The PDK used here is IHP SG13G2 with a modified .lib file: the timing, capacitance and power values were changed, while the .lef, .gds and wire RC files are unchanged. All results below are for the modified .lib, and differ from what the original PDK gives.

### src/rtl/unary_emitter_pkg.sv
// Shared state encoding for the count-to-bitstream emitter.
// The encoding is kept in a package so other blocks can decode the same codes.
package unary_emitter_pkg;

  typedef enum logic [1:0] {
    ST_IDLE = 2'd0,
    ST_EMIT = 2'd1,
    ST_DONE = 2'd2
  } state_t;

endpackage

### src/rtl/ripple_decrementer.sv
// Combinational a-1 built from a chain of half-subtractor cells, plus a zero flag on a.
module ripple_decrementer #(
  parameter int WIDTH = 4
) (
  input  logic [WIDTH-1:0] a,
  output logic [WIDTH-1:0] diff,
  output logic             zero
);

  // Borrow enters bit 0 as the constant 1 being subtracted.
  always_comb begin
    logic borrow;
    borrow = 1'b1;
    diff   = '0;
    for (int i = 0; i < WIDTH; i++) begin
      diff[i] = a[i] ^ borrow;
      borrow  = ~a[i] & borrow;
    end
  end

  assign zero = ~|a;

endmodule

### src/rtl/unary_emitter.sv
// Converts a loaded count into that many consecutive 1s on out_bit, one per clock,
// followed by a single-cycle done pulse. pause stretches the burst; flush aborts it.
module unary_emitter
  import unary_emitter_pkg::*;
#(
  parameter int WIDTH = 4
) (
  input  logic             clk,
  input  logic             rst,
  input  logic             load_valid,
  output logic             load_ready,
  input  logic [WIDTH-1:0] load_count,
  input  logic             pause,
  input  logic             flush,
  output logic             out_bit,
  output logic [WIDTH-1:0] remaining,
  output logic             busy,
  output logic             done
);

  state_t           state;
  state_t           state_next;
  logic [WIDTH-1:0] remaining_next;
  logic [WIDTH-1:0] rem_dec;
  logic             rem_zero;
  logic             accept;

  ripple_decrementer #(.WIDTH(WIDTH)) u_dec (
    .a    (remaining),
    .diff (rem_dec),
    .zero (rem_zero)
  );

  // rst gates load_ready so every output reads zero while reset is held.
  assign load_ready = (state == ST_IDLE) & ~rst;
  assign accept     = load_valid & load_ready & ~flush;
  assign out_bit    = (state == ST_EMIT) & ~pause;
  assign busy       = (state != ST_IDLE);
  assign done       = (state == ST_DONE);

  always_comb begin
    state_next     = state;
    remaining_next = remaining;
    case (state)
      ST_IDLE: begin
        if (accept) begin
          remaining_next = load_count;
          state_next     = (load_count != '0) ? ST_EMIT : ST_DONE;
        end
      end
      ST_EMIT: begin
        // Decrement only on an emitted 1; the zero guard prevents wrap-around.
        if (out_bit && !rem_zero) begin
          remaining_next = rem_dec;
          if (rem_dec == '0) state_next = ST_DONE;
        end
      end
      ST_DONE: begin
        remaining_next = '0;
        state_next     = ST_IDLE;
      end
      default: begin
        remaining_next = '0;
        state_next     = ST_IDLE;
      end
    endcase
    if (flush) begin
      remaining_next = '0;
      state_next     = ST_IDLE;
    end
  end

  always_ff @(posedge clk or posedge rst) begin
    if (rst) begin
      state     <= ST_IDLE;
      remaining <= '0;
    end else begin
      state     <= state_next;
      remaining <= remaining_next;
    end
  end

endmodule
### config.mk
export PLATFORM = ihp-sg13g2
export DESIGN_NAME = unary_emitter
export DESIGN_NICKNAME = d
export VERILOG_FILES = /design/src/rtl/unary_emitter_pkg.sv /design/src/rtl/ripple_decrementer.sv /design/src/rtl/unary_emitter.sv
export SDC_FILE = /design/constraint.sdc
export NUM_CORES = 1
export LEC_CHECK = 0
export ABC_AREA = 1
export BUFFER_PORTS_ARGS = -buffer_cell sg13g2_buf_2
export CAP_MARGIN = 0
export CORE_AREA = 22 22 85 88
export DETAILED_ROUTE_END_ITERATION = 10
export DIE_AREA = 0 0 107 110
export LIB_FILES = /design/modified/sg13g2_stdcell_typ_1p20V_25C.lib
export MAX_ROUTING_LAYER = Metal4
export SLEW_MARGIN = 10
export SYNTH_ARGS = -nofsm -noshare
export SYNTH_HDL_FRONTEND = slang
export SYNTH_SLANG_ARGS = --single-unit
### constraint.sdc
create_clock -name clk -period 1.31 [get_ports clk]
set_input_delay 0.131 -clock clk [delete_from_list [all_inputs] [get_ports clk]]
set_output_delay 0.131 -clock clk [all_outputs]
set_load 0.1 [all_outputs]
### ihp-sg13g2_excerpts/config.mk
# From ihp-sg13g2/config.mk (excerpt)
# The design's config.mk overrides what is set with ?=.
export DONT_USE_CELLS += \
sg13g2_lgcp_1 \
sg13g2_sighold \
sg13g2_slgcp_1 \
sg13g2_dfrbp_2
export CORE_MARGIN ?= 17.5
export PLACE_DENSITY ?= 0.65
export MIN_ROUTING_LAYER    ?= Metal2
export MAX_ROUTING_LAYER    ?= Metal5
### ihp-sg13g2_excerpts/tech.lef
# From ihp-sg13g2/lef/sg13g2_tech.lef (excerpt)
LAYER Metal2
  TYPE ROUTING ;
  DIRECTION VERTICAL ;
  PITCH 0.48 ;
  WIDTH 0.20 ;
END Metal2
LAYER Metal3
  TYPE ROUTING ;
  DIRECTION HORIZONTAL ;
  PITCH 0.42 ;
  WIDTH 0.20 ;
END Metal3
LAYER Metal4
  TYPE ROUTING ;
  DIRECTION VERTICAL ;
  PITCH 0.48 ;
  WIDTH 0.20 ;
END Metal4
LAYER Metal5
  TYPE ROUTING ;
  DIRECTION HORIZONTAL ;
  PITCH 0.42 ;
  WIDTH 0.20 ;
END Metal5
# From ihp-sg13g2/lef/sg13g2_stdcell.lef (excerpt)
SITE CoreSite
  CLASS CORE ;
  SIZE 0.48 BY 3.78 ;
END CoreSite
### ihp-sg13g2_excerpts/setRC.tcl
# From ihp-sg13g2/setRC.tcl (excerpt)
# kohm/um and pF/um, for estimates until the routed wires are extracted.
set_layer_rc -layer Metal2 -resistance 2.53519E-03 -capacitance 1.69121E-04
set_layer_rc -layer Metal3 -resistance 1.54329E-03 -capacitance 1.82832E-04
set_layer_rc -layer Metal4 -resistance 6.31424E-04 -capacitance 1.66454E-04
set_layer_rc -layer Metal5 -resistance 6.84051E-04 -capacitance 8.57431E-05
set_wire_rc -signal -resistance 2.07259E-03 -capacitance 1.73072E-04
set_wire_rc -clock -resistance 2.48603E-03 -capacitance 1.44812E-04
### ihp-sg13g2_excerpts/modified/cells.lib
/* modified .lib (not the original values) */
/* An excerpt, not the whole library; the values are the modified ones that the flow read. Cells:
   for some kinds of gate, the type with the most instances after synthesis (run 1). It also covers
   part of the worst setup path after synthesis (run 1). Delay tables are given for some arcs of
   that path, cut to the rows and columns near its slews and loads. The other tables are samples,
   cut to their first index points. Other cells, attributes and tables are omitted. */
/* /design/modified/sg13g2_stdcell_typ_1p20V_25C.lib (modified) */
library (sg13g2_stdcell_typ_1p20V_25C) {
  delay_model : table_lookup;
  capacitive_load_unit (1,pf);
  leakage_power_unit : "1pW";
  time_unit : "1ns";
  voltage_unit : "1V";
  nom_voltage : 1.2;
  power_lut_template (POWER_7x7ds1) {
    variable_1 : input_transition_time;
    variable_2 : total_output_net_capacitance;
  }
  lu_table_template (TIMING_DELAY_7x7ds1) {
    variable_1 : input_net_transition;
    variable_2 : total_output_net_capacitance;
  }
  power_lut_template (passive_POWER_7x1ds1) {
    variable_1 : input_transition_time;
  }
  cell (sg13g2_a21oi_1) {
    area : 9.072;
    cell_leakage_power : 62.9624;
    pin (Y) {
      direction : "output";
      function : "!((A1*A2)+B1)";
      max_capacitance : 0.3;
      timing () {
        related_pin : "A1";
        timing_sense : negative_unate;
        timing_type : combinational;
        cell_rise (TIMING_DELAY_7x7ds1) {
          index_1 ("0.0186, 0.0966");
          index_2 ("0.001, 0.0234");
          values ( \
            "0.0750563, 0.285925", \
            "0.116236, 0.337859" \
          );
        }
      }
    }
    pin (A1) {
      direction : "input";
      capacitance : 0.00247141;
    }
    pin (A2) {
      direction : "input";
      capacitance : 0.00250058;
    }
    pin (B1) {
      direction : "input";
      capacitance : 0.0023602;
    }
  }
  cell (sg13g2_and2_1) {
    area : 9.072;
    cell_leakage_power : 115.592;
    pin (X) {
      direction : "output";
      function : "(A*B)";
      max_capacitance : 0.3;
      timing () {
        related_pin : "A";
        timing_sense : positive_unate;
        timing_type : combinational;
        cell_rise (TIMING_DELAY_7x7ds1) {
          index_1 ("0.0186, 0.0966, 0.174");
          index_2 ("0.001, 0.0234");
          values ( \
            "0.0649715, 0.13238", \
            "0.0965175, 0.16488", \
            "0.117219, 0.186391" \
          );
        }
      }
    }
    pin (A) {
      direction : "input";
      capacitance : 0.00213575;
    }
    pin (B) {
      direction : "input";
      capacitance : 0.00213034;
    }
  }
  cell (sg13g2_dfrbpq_1) {
    area : 48.9888;
    cell_leakage_power : 265.468;
    pin (Q) {
      direction : "output";
      function : "IQ";
      max_capacitance : 0.3;
      timing () {
        related_pin : "CLK";
        timing_sense : non_unate;
        timing_type : rising_edge;
        cell_fall (TIMING_DELAY_7x7ds1) {
          index_1 ("0.0186, 0.0966");
          index_2 ("0.001, 0.0234");
          values ( \
            "0.197485, 0.267671", \
            "0.245624, 0.315972" \
          );
        }
      }
    }
    pin (CLK) {
      direction : "input";
      capacitance : 0.0026035;
      internal_power () {
        rise_power (passive_POWER_7x1ds1) {
          index_1 ("0.0186, 0.0966, 0.174");
          values ( \
            "0.0108259, 0.0104473, 0.0104732" \
          );
        }
      }
    }
    pin (D) {
      direction : "input";
      capacitance : 0.00133444;
    }
    pin (RESET_B) {
      direction : "input";
      capacitance : 0.00478146;
    }
    ff (IQ,IQN) {
      clear : "RESET_B'";
      clocked_on : "CLK";
      next_state : "D";
    }
  }
  cell (sg13g2_inv_1) {
    area : 5.4432;
    cell_leakage_power : 33.3917;
    pin (Y) {
      direction : "output";
      function : "!(A)";
      max_capacitance : 0.3;
      timing () {
        related_pin : "A";
        timing_sense : negative_unate;
        timing_type : combinational;
        cell_fall (TIMING_DELAY_7x7ds1) {
          index_1 ("0.0186, 0.0966");
          index_2 ("0.039, 0.0648, 0.108");
          values ( \
            "0.170573, 0.261642, 0.414141", \
            "0.248771, 0.341856, 0.49441" \
          );
        }
      }
    }
    pin (A) {
      direction : "input";
      capacitance : 0.00252336;
    }
  }
  cell (sg13g2_nand2_1) {
    area : 7.2576;
    cell_leakage_power : 53.6221;
    pin (Y) {
      direction : "output";
      function : "!(A*B)";
      max_capacitance : 0.3;
      timing () {
        related_pin : "A";
        timing_sense : negative_unate;
        timing_type : combinational;
        cell_rise (TIMING_DELAY_7x7ds1) {
          index_1 ("0.0186, 0.0966");
          index_2 ("0.001, 0.0234, 0.039");
          values ( \
            "0.0268072, 0.102495, 0.153513", \
            "0.0515726, 0.152825, 0.205663" \
          );
        }
      }
      internal_power () {
        related_pin : "B";
        rise_power (POWER_7x7ds1) {
          index_1 ("0.0186, 0.0966, 0.174");
          index_2 ("0.001, 0.0234, 0.039");
          values ( \
            "0.00224424, 0.00241398, 0.00238558", \
            "0.00206872, 0.00225736, 0.00226334", \
            "0.00220257, 0.00218641, 0.00222911" \
          );
        }
      }
    }
    pin (A) {
      direction : "input";
      capacitance : 0.00222217;
    }
    pin (B) {
      direction : "input";
      capacitance : 0.00229315;
    }
  }
  cell (sg13g2_nor2_1) {
    area : 7.2576;
    cell_leakage_power : 40.6325;
    pin (Y) {
      direction : "output";
      function : "!(A+B)";
      max_capacitance : 0.3;
      timing () {
        related_pin : "B";
        timing_sense : negative_unate;
        timing_type : combinational;
        cell_rise (TIMING_DELAY_7x7ds1) {
          index_1 ("0.3294, 0.6408");
          index_2 ("0.0648, 0.108");
          values ( \
            "0.587687, 0.854334", \
            "0.730202, 1.01109" \
          );
        }
      }
      internal_power () {
        related_pin : "B";
        rise_power (POWER_7x7ds1) {
          index_1 ("0.0186, 0.0966");
          index_2 ("0.001, 0.0234");
          values ( \
            "0.00302731, 0.00359354", \
            "0.00291426, 0.00325026" \
          );
        }
      }
    }
    pin (A) {
      direction : "input";
      capacitance : 0.00246295;
    }
    pin (B) {
      direction : "input";
      capacitance : 0.00236444;
    }
  }
  cell (sg13g2_nor2_2) {
    area : 10.8864;
    pin (Y) {
      direction : "output";
      function : "!(A+B)";
      max_capacitance : 0.3;
      timing () {
        related_pin : "A";
        timing_sense : negative_unate;
        timing_type : combinational;
        cell_rise (TIMING_DELAY_7x7ds1) {
          index_1 ("0.0186, 0.0966");
          index_2 ("0.001, 0.0234");
          values ( \
            "0.0421522, 0.113637", \
            "0.0671191, 0.146481" \
          );
        }
      }
    }
    pin (A) {
      direction : "input";
      capacitance : 0.00470069;
    }
    pin (B) {
      direction : "input";
      capacitance : 0.0045395;
    }
  }
  cell (sg13g2_o21ai_1) {
    area : 9.072;
    cell_leakage_power : 113.976;
    pin (Y) {
      direction : "output";
      function : "!((A1+A2)*B1)";
      max_capacitance : 0.3;
      timing () {
        related_pin : "A1";
        timing_sense : negative_unate;
        timing_type : combinational;
        cell_rise (TIMING_DELAY_7x7ds1) {
          index_1 ("0.0186, 0.0966");
          index_2 ("0.001, 0.0234, 0.039");
          values ( \
            "0.0989254, 0.330968, 0.489856", \
            "0.141115, 0.378927, 0.538235" \
          );
        }
      }
    }
    pin (A1) {
      direction : "input";
      capacitance : 0.00262981;
    }
    pin (A2) {
      direction : "input";
      capacitance : 0.00260567;
    }
    pin (B1) {
      direction : "input";
      capacitance : 0.00250351;
    }
  }
  cell (sg13g2_xnor2_1) {
    area : 14.5152;
    cell_leakage_power : 157.761;
    pin (Y) {
      direction : "output";
      function : "!(A^B)";
      max_capacitance : 0.3;
      timing () {
        related_pin : "A";
        timing_sense : non_unate;
        timing_type : combinational;
        cell_rise (TIMING_DELAY_7x7ds1) {
          index_1 ("0.0186, 0.0966, 0.174");
          index_2 ("0.001, 0.0234, 0.039");
          values ( \
            "0.0766985, 0.262845, 0.389649", \
            "0.115532, 0.308202, 0.435519", \
            "0.139657, 0.347377, 0.475795" \
          );
        }
      }
    }
    pin (A) {
      direction : "input";
      capacitance : 0.00455365;
    }
    pin (B) {
      direction : "input";
      capacitance : 0.00412153;
    }
  }
}
Results with the modified .lib:
Word level (Yosys, flattened, before mapping):

Index checks and enable logic that the tools add are counted.

* flip-flop bits (word level): 6
* bits in latches: 0
* memory bits (writable): 0
* bits in read-only memories: 0
* output and inout bits: 8
* word-level logic and storage cells: 40
* memories kept: 0

* $add $sub $neg: 0
* multiply operators: 0
* divide/modulo/power cells: 0
* $lt $le $gt $ge: 0
* equality and inequality tests: 5
* shift-type cells: 0
* muxes and demuxes: 10
* bitwise operators: 15
* reductions and logical operators: 8

Operators with widths (number)
* two-way mux 4 bit: 3
* two-way mux 2 bit: 5
* case mux 4 bit (2 select lines): 1
* bitwise AND 1 bit: 6
* != test 3 x 2 -> 1 bit, second input constant: 2
* inverter 1 bit: 6
* zero test 4 bit: 1
* case mux 2 bit (2 select lines): 1
* nonzero test 4 bit: 1
* OR reduction 4 bit: 1
* != test 3 bit, second input constant: 1
* AND reduction 3 bit: 1
* bitwise XOR 1 bit: 3
* == test 2 x 1 -> 1 bit, second input constant: 1
* == test 2 bit, second input constant: 1
* zero test 2 bit: 1
* AND reduction 2 bit: 1
* nonzero test 2 bit: 1
* logical AND 1 bit: 1

Longest topological paths before layout:

Gate-level depths: netlist (run 1).

* depth in word-level cells: 9
* depth in mapped cells: 8
* gate-level depth less buffers: 8

Modules after synthesis:

A second synthesis (run 1) with hierarchy kept.

* cell total of the unflattened synthesis: 70
* area, all modules: 832.8 µm²

Modules (own cells, without submodules)
* unary_emitter: instances 1, cells an instance 59, area each 738.5 µm², sequential area each 293.9 µm²
* ripple_decrementer: instances 1, cells an instance 11, area each 94.3 µm², sequential area each 0.0 µm²

Worst setup path before layout (run 1):

Ideal clock, no wire load.

* path type: reg2out
* start: register state[0]
* end: output port load_ready
* arrival: 1640 ps
* data required time: 1179 ps
* path slack: -461 ps
* stages on the path, launching flop included: 4
* path buffers: 0
* path through: dfrbpq_1 nor2_2 inv_1 nor2_1

* word-level cells in the longest chain between the ends: 2

Ends and longest elaborated chain
* start: declaration: RTL line unary_emitter.sv:21 `state_t state;`
* start signal: assignment: RTL line unary_emitter.sv:78 `state <= state_next;`
* zero test 2 bit: RTL line unary_emitter.sv:35 `assign load_ready = (state == ST_IDLE) & ~rst;`
* bitwise AND 1 bit: RTL line unary_emitter.sv:35
* end: declaration: RTL line unary_emitter.sv:11 `output logic load_ready,`

No other way between the ends.

Final worst setup path (run 1):

* start: register state[0]
* end: register remaining[2]

* word-level cells in the longest chain between the ends: 6
* elaborated cells on any way between the ends: 12
* classes of those cells: eq/ne (3); mux (2); bitwise (4); reduce/logical (3)

Ends and longest elaborated chain
* zero test 2 bit: RTL line unary_emitter.sv:35, unary_emitter.sv:44
* bitwise AND 1 bit: RTL line unary_emitter.sv:35
* bitwise AND 1 bit (2 in a row): RTL line unary_emitter.sv:36 `assign accept = load_valid & load_ready & ~flush;`
* != test 3 bit (no source line)
* AND reduction 2 bit (no source line)
* end signal: assignment: RTL line unary_emitter.sv:79 `remaining <= remaining_next;`
* end: declaration: RTL line unary_emitter.sv:16 `output logic [WIDTH-1:0] remaining,`

Parallel ways exist; a longest one is shown, timed or not.
A chain may end at the register's enable or synchronous reset.

Use of the excerpt's cells after synthesis (run 1):

Cells by type
* nand2_1: number 15, total area 108.9 µm²
* nor2_1: number 11, total area 79.8 µm²
* inv_1: number 8, total area 43.5 µm²
* dfrbpq_1: number 6, total area 293.9 µm²
* nor2_2: number 5, total area 54.4 µm²
* o21ai_1: number 2, total area 18.1 µm²
* xnor2_1: number 1, total area 14.5 µm²
* a21oi_1: number 1, total area 9.1 µm²
* and2_1: number 1, total area 9.1 µm²
* types not in the excerpt (9): number 18, total area 188.7 µm²
* total: number 68, total area 820.1 µm²

Cell delays on the worst setup path before layout (run 1):

Ideal clock, no wire load.

* path type: reg2out
* launch clock arrival: 0.0000 ns

Arcs
* dfrbpq_1: pins CLK->Q, transitions rise->fall, slew at the input 0.0000 ns, fanout 3, output load 0.0167 pF, arc delay 0.2353 ns, arrival at the output 0.2353 ns
* nor2_2: pins A->Y, transitions fall->rise, slew at the input 0.0763 ns, fanout 2, output load 0.0070 pF, arc delay 0.0812 ns, arrival at the output 0.3165 ns
* inv_1: pins A->Y, transitions rise->fall, slew at the input 0.0583 ns, fanout 2, output load 0.1023 pF, arc delay 0.4349 ns, arrival at the output 0.7514 ns
* nor2_1: pins B->Y, transitions fall->rise, slew at the input 0.4989 ns, fanout 1, output load 0.1000 pF, arc delay 0.8888 ns, arrival at the output 1.6403 ns

* arrival: 1.6403 ns
* data required time: 1.1790 ns
* path slack: -0.4613 ns

Results with the modified .lib:
==> flow_summary.toml, run 1 <==
[global_routing]
grt_use_total = 0.0326
antenna_found_initial = 0
grt_start_max_net_pins = 8
first_global_vias = 456
grt_overflow = 0
grt_first_pass_wirelength_mm = 2.73

[setup_path]
cp-end-kind = "flop"
path_buf_inv = 2
r2r_end = "remaining[2]$_DFFE_PP0P_"
arrival_ns = 1.05
startpoint_type = "flop"
crit_chain = "inv_4 -> nor3_2 -> nand2_2 -> nand2_2 -> inv_4 -> nor2_2 -> nor2_1"
rr_startpoint = "state[0]$_DFFE_PP0P_"
crit_path_top_delay_cell = "dfrbpq_1"
reg2regPathDepth = 7
r2r_slack_ns = 0.24
criticalPathCategory = "flop to flop"
crit_family = "simple AND/OR/NAND/NOR gates"
critPathRequiredTime_ns = 1.29
max_stage_delay_ns = 0.28
crit_fanout = 7

[routing]
wirelength_mm = 1.79
drcViolationCount = 0
metal4_wirelength_um = 5
highest_layer = "Metal4"
wl_per_cell_um = 20.1
wl_metal3_um = 734
wl_metal2_mm = 1.05
via_per_inst = 4.85
drt_iter0_markers = 17
drtPass1Iterations = 2
ant_nets = 0
via_count = 432

[finish]
area_growth_pct = 25.0
design_area_um2 = 1030
post-route-util = 0.254
fin_nets = 99
antenna_cells = 0
drive_above_1_share = 0.427
fill_cells = 297

[power]
power_density_nw_per_um2 = 1300
p_leak_nw = 98.6
combPwrFrac = 0.599
finalPower_w = 0.00133
clkPwrFrac = 0.083
p_sw_w = 0.000653
swShare = 0.490
pwr-share-seq = 0.318
p_int_w = 0.000679
peakVddDrop_mv = 4.95

[clock_network]
path_clk_slew_ns = 0.04
ctsHtreeMaxLevel = 1
cts.sinks = 6
clockBufferDepth = 2
post_cts_resized = 0
tritoncts = "done"
clk_latency_ns = 0.13
clockRootBuffer = "buf_2"
numCtsBuffers = 3
ctsHoldBuffers = 0
cts_setup_buffers = 0

[logic_synthesis]
synth.avg_cell_area_um2 = 12.1
netlist_instances = 68
mappedNetlistNets = 77
yosys_register_bits = 6
syn_area_um2 = 820
yosys_warnings = 1
ys_types = 18
synth_seq_area_share = 0.358

[placement]
hpwl_mm = 1.54
place.gp.congestion = 0.611
portBuffers = 16
place_area_um2 = 991

[status]
status = "completed"

[floorplan]
rows = 17
start_util = 0.203
design.die.area_um2 = 11800
core_um2 = 4040
ios = 17
die_x_um = 107
tapCellCount = 0
dieHeight_um = 110

[timing]
tightest_slew_ns = 0.217
rsz0062_at_grt = "false"
slew_viol_final = 0
max_slew_margin = 0.913
hold_viol = 0
drv_fanout = 0
skew_ns = 0.00674
fin_crit_sh = 0.817
period_needed_ns = 1.07
finalSetupViolCount = 0
fmax_mhz = 934

[worst_hold_path]
min_from = "flush"
min_path_type = "primary input to flop"
whs_path_depth = 4
hold-path-endpoint = "state[1]$_DFFE_PP0P_"

[run]
maxCapViolations = 0
-- tightest hold or removal path, cell delays in order --
cell     delay (ns)
buf_2          0.05
nor3_2         0.06
a21oi_1        0.08
nor2_1         0.05
-- worst max-delay path by stage --
stage | endpoint | cells after the start | startpoint
after floorplan | load_ready | 3 | state[0]$_DFFE_PP0P_
after global placement | remaining[1]$_DFFE_PP0P_ | 7 | state[0]$_DFFE_PP0P_
after detailed placement | remaining[2]$_DFFE_PP0P_ | 7 | state[0]$_DFFE_PP0P_
after CTS | remaining[2]$_DFFE_PP0P_ | 7 | state[0]$_DFFE_PP0P_
after global routing | remaining[1]$_DFFE_PP0P_ | 7 | state[0]$_DFFE_PP0P_
final | remaining[2]$_DFFE_PP0P_ | 7 | state[0]$_DFFE_PP0P_
-- synthesized netlist by cell type --
master,instances,area (µm²)
nand2_2,3,32.7
and2_1,1,9.07
nor3_2,1,16.3
nand3_1,2,18.1
nand2_1,15,109
nor2b_1,4,36.3
nor3_1,2,18.1
nor2_2,5,54.4
nand2b_2,1,14.5
xnor2_1,1,14.5
nor4_1,1,10.9
o21ai_1,2,18.1
nand2b_1,1,9.07
dfrbpq_1,6,294
inv_1,8,43.5
a21oi_1,1,9.07
nor2_1,11,79.8
inv_4,3,32.7
-- metrics by stage --
| stage | setup TNS, ns | hold WS [ns] | std cells | setup WS, ns |
|---|---|---|---|---|
| final | 0 | 0.283 | 89 | 0.240 |
| after CTS | 0 | 0.277 | 89 | 0.235 |
| after detailed placement | 0 | 0.380 | 85 | 0.260 |
| after global placement | 0 | 0.379 | 85 | 0.269 |
| after global routing | 0 | 0.276 | 89 | 0.153 |
| after floorplan | -0.120 | 0.324 | 68 | -0.120 |
-- area by class of cell --
cell class / instances / area (µm²) / area share
Timing Repair Buffer: 17 / 152 / 0.149
Sequential cell: 6 / 301 / 0.294
Multi-Input combinational cell: 51 / 461 / 0.450
Clock buffer: 4 / 34.5 / 0.0336
Inverter: 11 / 76.2 / 0.0743
-- cell usage in the layout, fill, tap and decap left out, drive strengths merged --
cell    synthesis  final
and2            1      1
dfrbpq          6      6
xnor2           1      1
o21ai           2      2
inv            11     11
nand2b          2      2
buf             0     21
nor2b           4      4
a21oi           1      1
nand3           2      2
nor2           16     16
nor4            1      1
nor3            3      3
nand2          18     18
-- kinds of logic (layout without fill, tap and decap cells) --
family	Yosys count	after routing	share of synthesized area
xor gates and xnor gates	1	1	0.0177
AOI/OAI and AO/OA	3	3	0.0332
DFF	6	6	0.358
and+or+nand+nor	47	47	0.498
buffers and inverters	11	32	0.0929
-- metal layers --
| metal | up-vias | global-route usage |
|---|---|---|
| Metal1 | 251 | - |
| Metal2 | 177 | 0.0617 |
| Metal3 | 4 | 0.0354 |
| Metal4 | 0 | 0 |
| Metal5 | - | - |
-- power groups by stage --
| stage | logic, W | registers (W) | clock network (W) |
|---|---|---|---|
| after floorplan | 0.000455 | 0.000610 | 0 |
| final | 0.000798 | 0.000424 | 0.000110 |
| after CTS | 0.000808 | 0.000425 | 0.000111 |
| after global routing | 0.000858 | 0.000431 | 0.000123 |
| after global placement | 0.000801 | 0.000425 | 0 |
| after detailed placement | 0.000805 | 0.000427 | 0 |
-- registers in the layout (all words and copies together), names as in the netlist --
register   count
remaining      4
state          2
Note: power is estimated with default switching activity, not from simulation.
==> run 2: changes to the inputs <==
ABC_AREA = 0   (was 1)
clock period = 0.9 ns   (was 1.31 ns; I/O delays follow)
Results with the modified .lib:
==> run 2 against run 1 <==
  * The flow now finishes with violations (negative setup slack)
  * Via count rose by 28%
  * Synthesized cell count fell by 24%
  * Final area rose by 23%
  * Largest power group unchanged
==> flow_summary.toml, run 2 <==
[clock_network]
ctsHtreeMaxLevel = 1
tritoncts = "done"
ctsHoldBuffers = 0
clk_latency_ns = 0.12
clockBufferDepth = 2
cts.sinks = 6
path_clk_slew_ns = 0.03
numCtsBuffers = 3
clockRootBuffer = "buf_2"

[routing]
drt_iter0_markers = 53
via_per_inst = 5.63
ant_nets = 0
wl_per_cell_um = 23.0
via_count = 552
wirelength_mm = 2.26
drcViolationCount = 0
drtPass1Iterations = 4

[timing]
max_slew_margin = 0.924
setup-tns-final_ns = -0.659
hold_viol = 0
rsz0062_at_grt = "true"
period_needed_ns = 1.04
drv_fanout = 0
fmax_mhz = 965
fin_ws_ns = -0.136
fin_crit_sh = 1.15
finalHoldWorstSlack_ns = 0.146
tightest_slew_ns = 0.191
skew_ns = 0.000621
slew_viol_final = 0
finalSetupViolCount = 7

[floorplan]
ios = 17
start_util = 0.192
core_um2 = 4040
dieHeight_um = 110
die_x_um = 107
design.die.area_um2 = 11800
rows = 17
tapCellCount = 0

[setup_path]
path_depth = 4
r2r_slack_ns = -0.14
cp-startpoint = "state[1]$_DFFE_PP0P_"
crit_family = "flip-flops"
path_buf_inv = 0
critPathRequiredTime_ns = 0.86
criticalPathCategory = "flop to flop"
arrival_ns = 1.00
endpoint = "remaining[0]$_DFFE_PP0P_"
startpoint_type = "flop"
max_stage_delay_ns = 0.24
cp-end-kind = "flop"
rr_startpoint = "state[1]$_DFFE_PP0P_"
crit_chain = "nand2b_2 -> nor2_2 -> a21o_2 -> mux2_1"
r2r_end = "remaining[0]$_DFFE_PP0P_"
crit_path_top_delay_cell = "dfrbpq_2"
crit_fanout = 3
reg2regPathDepth = 4

[placement]
hpwl_mm = 1.84
numPlacedInstances = 93
place_area_um2 = 1100
place.gp.congestion = 0.605
portBuffers = 16

[finish]
fill_cells = 280
largest_reg_flops = 4
final_cell_mix = "buf_2 (22), buf_1 (21), o21ai_1 (6), dfrbpq_2 (6)"
drive_above_1_share = 0.510
regMostFlops = "remaining"
antenna_cells = 0
largestRegisters = "remaining x4, state x2"
design_area_um2 = 1260
area_growth_pct = 63.2
final_common_cell = "buf_2"
stdcell_count = 98
fin_nets = 109

[power]
peakVddDrop_mv = 8.31
p_leak_nw = 93.2
pwr-share-seq = 0.289
finalPower_w = 0.00182
combPwrFrac = 0.640
p_sw_w = 0.000756
p_int_w = 0.00107
swShare = 0.414
power_density_nw_per_um2 = 1440
clkPwrFrac = 0.071

[logic_synthesis]
yosys.area.top_type = "dfrbpq_1"
syn_area_um2 = 775
yosys_warnings = 1
synth_seq_area_share = 0.379
synthFlopType = "dfrbpq_1"
synth.area.top_cells = "dfrbpq_1 (38%), nor4_1 (7.0%), nor3_1 (7.0%), o21ai_1 (7.0%), buf_8 (6.1%)"
synth.avg_cell_area_um2 = 14.9
yosysTopAreaCellShare = 0.379
ys_types = 22
mappedNetlistNets = 61
yosys-top-cells-count = "dfrbpq_1 (6), nor3_1 (6), o21ai_1 (6), nor4_1 (5), nor2_1 (4)"
netlist_instances = 52
yosys_register_bits = 6

[status]
status = "finished, violations left"
violations = "negative setup slack"

[global_routing]
antenna_found_initial = 0
grt_first_pass_wirelength_mm = 3.52
grt_start_max_net_pins = 7
first_global_vias = 571
grt_use_total = 0.0393
grt_overflow = 0

[run]
maxCapViolations = 0

[worst_hold_path]
min_path_type = "primary input to flop"
==> run 2: cell types whose count changed after synthesis, sizes merged, moves of 3 or more <==
cell | previous run | this run
nor2 | 16 | 5
inv | 11 | 1
nand2 | 18 | 2
o21ai | 2 | 6
nor3 | 3 | 7
nor4 | 1 | 5
nor2b | 4 | 1
==> run 2: how the worst min path moves through the flow <==
stage	startpoint	to	slack, ns	cells past startpoint
after floorplan	flush	state[1]$_DFFE_PP0P_	0.16	1
after global routing	flush	state[1]$_DFFE_PP0P_	0.14	2
after detailed placement	flush	state[1]$_DFFE_PP0P_	0.26	2
final	flush	state[1]$_DFFE_PP0P_	0.15	2
after CTS	flush	state[1]$_DFFE_PP0P_	0.13	2
after global placement	flush	state[1]$_DFFE_PP0P_	0.26	2
==> run 2: layer usage <==
| layer | share of wire | vias up | wire length (µm) | GRT usage |
|---|---|---|---|---|
| Metal5 | 0 | - | 0 | - |
| Metal4 | 0.033 | 0 | 74 | 0 |
| Metal3 | 0.38 | 20 | 869 | 0.0392 |
| Metal2 | 0.58 | 246 | 1310 | 0.0788 |
| Metal1 | - | 286 | - | - |
==> run 2: what timing repair did <==
item,4_1_cts,5_1_grt
gates resized for setup,11,9
cloned,0,0
setup buffers,1,2
setup endpoints to repair,8,10
pin swaps,4,7
==> run 2: worst reg2reg max path: cells and delay by family (launching register included) <==
family	cells	stage delay, ns
multiplexers	1	0.23
AND/OR/NAND/NOR	2	0.21
AO/OA/AOI/OAI	1	0.20
flip-flops	1	0.24
==> run 2: area by class of cell <==
type                    instances  area (µm²)  area share
flip-flops and latches          6         305       0.241
clock buffers                   3        27.2      0.0215
multi-input cells              43         512       0.405
inverters                       1        5.44     0.00430
repair buffers                 45         415       0.329
==> run 2: power by group through the flow <==
| stage | Combinational [W] | Clock, W | Sequential [W] |
|---|---|---|---|
| final | 0.00117 | 0.000129 | 0.000527 |
| after global routing | 0.00124 | 0.000147 | 0.000539 |
| after CTS | 0.00113 | 0.000133 | 0.000529 |
| after detailed placement | 0.00104 | 0 | 0.000533 |
| after global placement | 0.00102 | 0 | 0.000526 |
| after floorplan | 0.000480 | 0 | 0.000779 |
==> run 2: through the flow <==
stage,worst slack (ns),util
after detailed placement,-0.146,0.273
after global placement,-0.0962,0.273
after CTS,-0.142,0.299
after floorplan,-0.344,-
final,-0.136,0.313
after global routing,-0.193,0.313
==> run 2: cell families (layout without fill, tap and decap cells) <==
logic type	Yosys count	count (layout)	synth area share
and+or+nand+nor	32	32	0.396
AOI/OAI and AO/OA	10	10	0.133
DFF	6	6	0.379
buffers and inverters	3	49	0.0679
muxes	1	1	0.0234
==> run 3: changes to the inputs <==
==> constraint.sdc (replaced) <==
create_clock -name clk -period 0.9 [get_ports clk]
set_input_delay 0.18 -clock clk [delete_from_list [all_inputs] [get_ports clk]]
set_output_delay 0.18 -clock clk [all_outputs]
set_load 0.1 [all_outputs]
Results with the modified .lib:
==> run 3 against run 2 <==
  * The run still ends with negative setup slack unresolved
  * Routed wire length rose by 8.5%
  * First-iteration DRC count fell by 23%
  * Worst setup slack got worse by 0.035 ns
  * Non-clock buffer count rose by 4
  * Sequential share of layout area fell by 2.3 points
  * Via count rose by 4.3%
  * Global-route usage did not move
  * Maximum frequency fell by 3.3%
  * Critical endpoint unchanged
  * Largest power group unchanged
==> flow_summary.toml, run 3 (synthesis gave the netlist of run 2 again) <==
[power]
finalPower_w = 0.00208
power_density_nw_per_um2 = 1490
p_leak_nw = 90.1
peakVddDrop_mv = 5.92

[global_routing]
grt_start_max_net_pins = 8
grt_use_total = 0.0393
first_global_vias = 575
grt_overflow = 0
antenna_found_initial = 0
grt_first_pass_wirelength_mm = 3.60

[clock_network]
clk_latency_ns = 0.12
path_clk_slew_ns = 0.03
tritoncts = "done"
clockBufferDepth = 2
cts.sinks = 6
ctsHtreeMaxLevel = 1
numCtsBuffers = 3
clockRootBuffer = "buf_2"

[routing]
drcViolationCount = 0
wl_per_cell_um = 24.0
drtPass1Iterations = 4
ant_nets = 0
drt_iter0_markers = 41
via_per_inst = 5.65
via_count = 576
wirelength_mm = 2.45
wl_metal2_mm = 1.48
metal4_wirelength_um = 63
wl_metal3_um = 902

[finish]
multi_input_comb_area_um2 = 501
final_common_cell = "buf_2"
fill_cells = 290
largest_reg_flops = 4
post-route-util = 0.346
drive_above_1_share = 0.520
regMostFlops = "remaining"
fin_nets = 113
antenna_cells = 0
stdcell_count = 102
largestRegisters = "remaining x4, state x2"
area_growth_pct = 80.6
regArea_um2 = 305
final_cell_mix = "buf_2 (23), buf_1 (20), buf_8 (8), o21ai_1 (6), dfrbpq_2 (6)"
design_area_um2 = 1400

[setup_path]
arrival_ns = 1.04
critPathRequiredTime_ns = 0.87
crit_fanout = 3
startpoint_type = "flop"
r2r_end = "remaining[0]$_DFFE_PP0P_"
r2r_slack_ns = -0.17
reg2regPathDepth = 4
rr_startpoint = "remaining[3]$_DFFE_PP0P_"
criticalPathCategory = "flop to flop"
cp-end-kind = "flop"

[placement]
portBuffers = 16
hpwl_mm = 1.85
place.gp.congestion = 0.615
numPlacedInstances = 93
place_area_um2 = 1110

[timing]
skew_ns = 0.00266
fin_crit_sh = 1.19
fin_ws_ns = -0.171
hold_viol = 0
fmax_mhz = 933
tightest_slew_ns = 0.225
drv_fanout = 0
slew_viol_final = 0
finalSetupViolCount = 9
finalHoldWorstSlack_ns = 0.278
rsz0062_at_grt = "true"
max_slew_margin = 0.910
period_needed_ns = 1.07

[worst_hold_path]
min_from = "flush"
whs_path_depth = 3
min_path_type = "primary input to flop"
hold-path-endpoint = "state[1]$_DFFE_PP0P_"

[floorplan]
start_util = 0.192
design.die.area_um2 = 11800
die_x_um = 107
core_um2 = 4040
dieHeight_um = 110
tapCellCount = 0
ios = 17
rows = 17

[status]
status = "finished, violations left"
violations = "negative setup slack"

[run]
maxCapViolations = 0
run 3: worst max-delay path, stage by stage, from the launching register on:
cell,delay [ns]
dfrbpq_2,0.24
nor4_2,0.16
or2_1,0.10
a21o_2,0.18
mux2_1,0.23
run 3: how the worst max path moves through the flow:
stage,startpoint,endpoint,slack [ns],cells past startpoint
floorplan,remaining[0]$_DFFE_PP0P_,remaining[0]$_DFFE_PP0P_,-0.34,5
global placement,state[1]$_DFFE_PP0P_,remaining[0]$_DFFE_PP0P_,-0.1,4
detailed placement,state[1]$_DFFE_PP0P_,remaining[0]$_DFFE_PP0P_,-0.16,4
CTS,remaining[3]$_DFFE_PP0P_,remaining[0]$_DFFE_PP0P_,-0.16,4
global route,remaining[3]$_DFFE_PP0P_,remaining[0]$_DFFE_PP0P_,-0.21,4
finish,remaining[3]$_DFFE_PP0P_,remaining[0]$_DFFE_PP0P_,-0.17,4
run 3: area by class of cell:
| cell class | instances | area share |
|---|---|---|
| Sequential cell | 6 | 0.218 |
| Inverter | 1 | 0.00389 |
| Timing Repair Buffer | 49 | 0.401 |
| Clock buffer | 3 | 0.0195 |
| Multi-Input combinational cell | 43 | 0.358 |
run 3: what timing repair did:
action | 4_1_cts | 5_1_grt
resized for setup | 14 | 14
setup endpoints to repair | 10 | 10
setup buffers | 3 | 4
pin swaps | 10 | 10
cloned | 0 | 0
hold buffers | 0 | 0
run 3: power breakdown:
group,switching [W],internal (W)
registers,0.0000477,0.000488
logic,0.000693,0.000718
clock network,0.0000552,0.0000791
total,0.000796,0.00129
run 3: stage by stage:
step	setup TNS [ns]	setup slack [ns]
after floorplan	-1.57	-0.344
after global placement	-0.476	-0.0960
after detailed placement	-0.651	-0.156
after CTS	-0.712	-0.156
after global routing	-1.27	-0.209
final	-0.848	-0.171
run 3: layer usage:
metal	vias up	GRT usage	part of all wire
Metal2	266	0.0776	0.61
Metal1	296	-	-
Metal4	0	0	0.026
Metal3	14	0.0401	0.37
Metal5	-	-	0
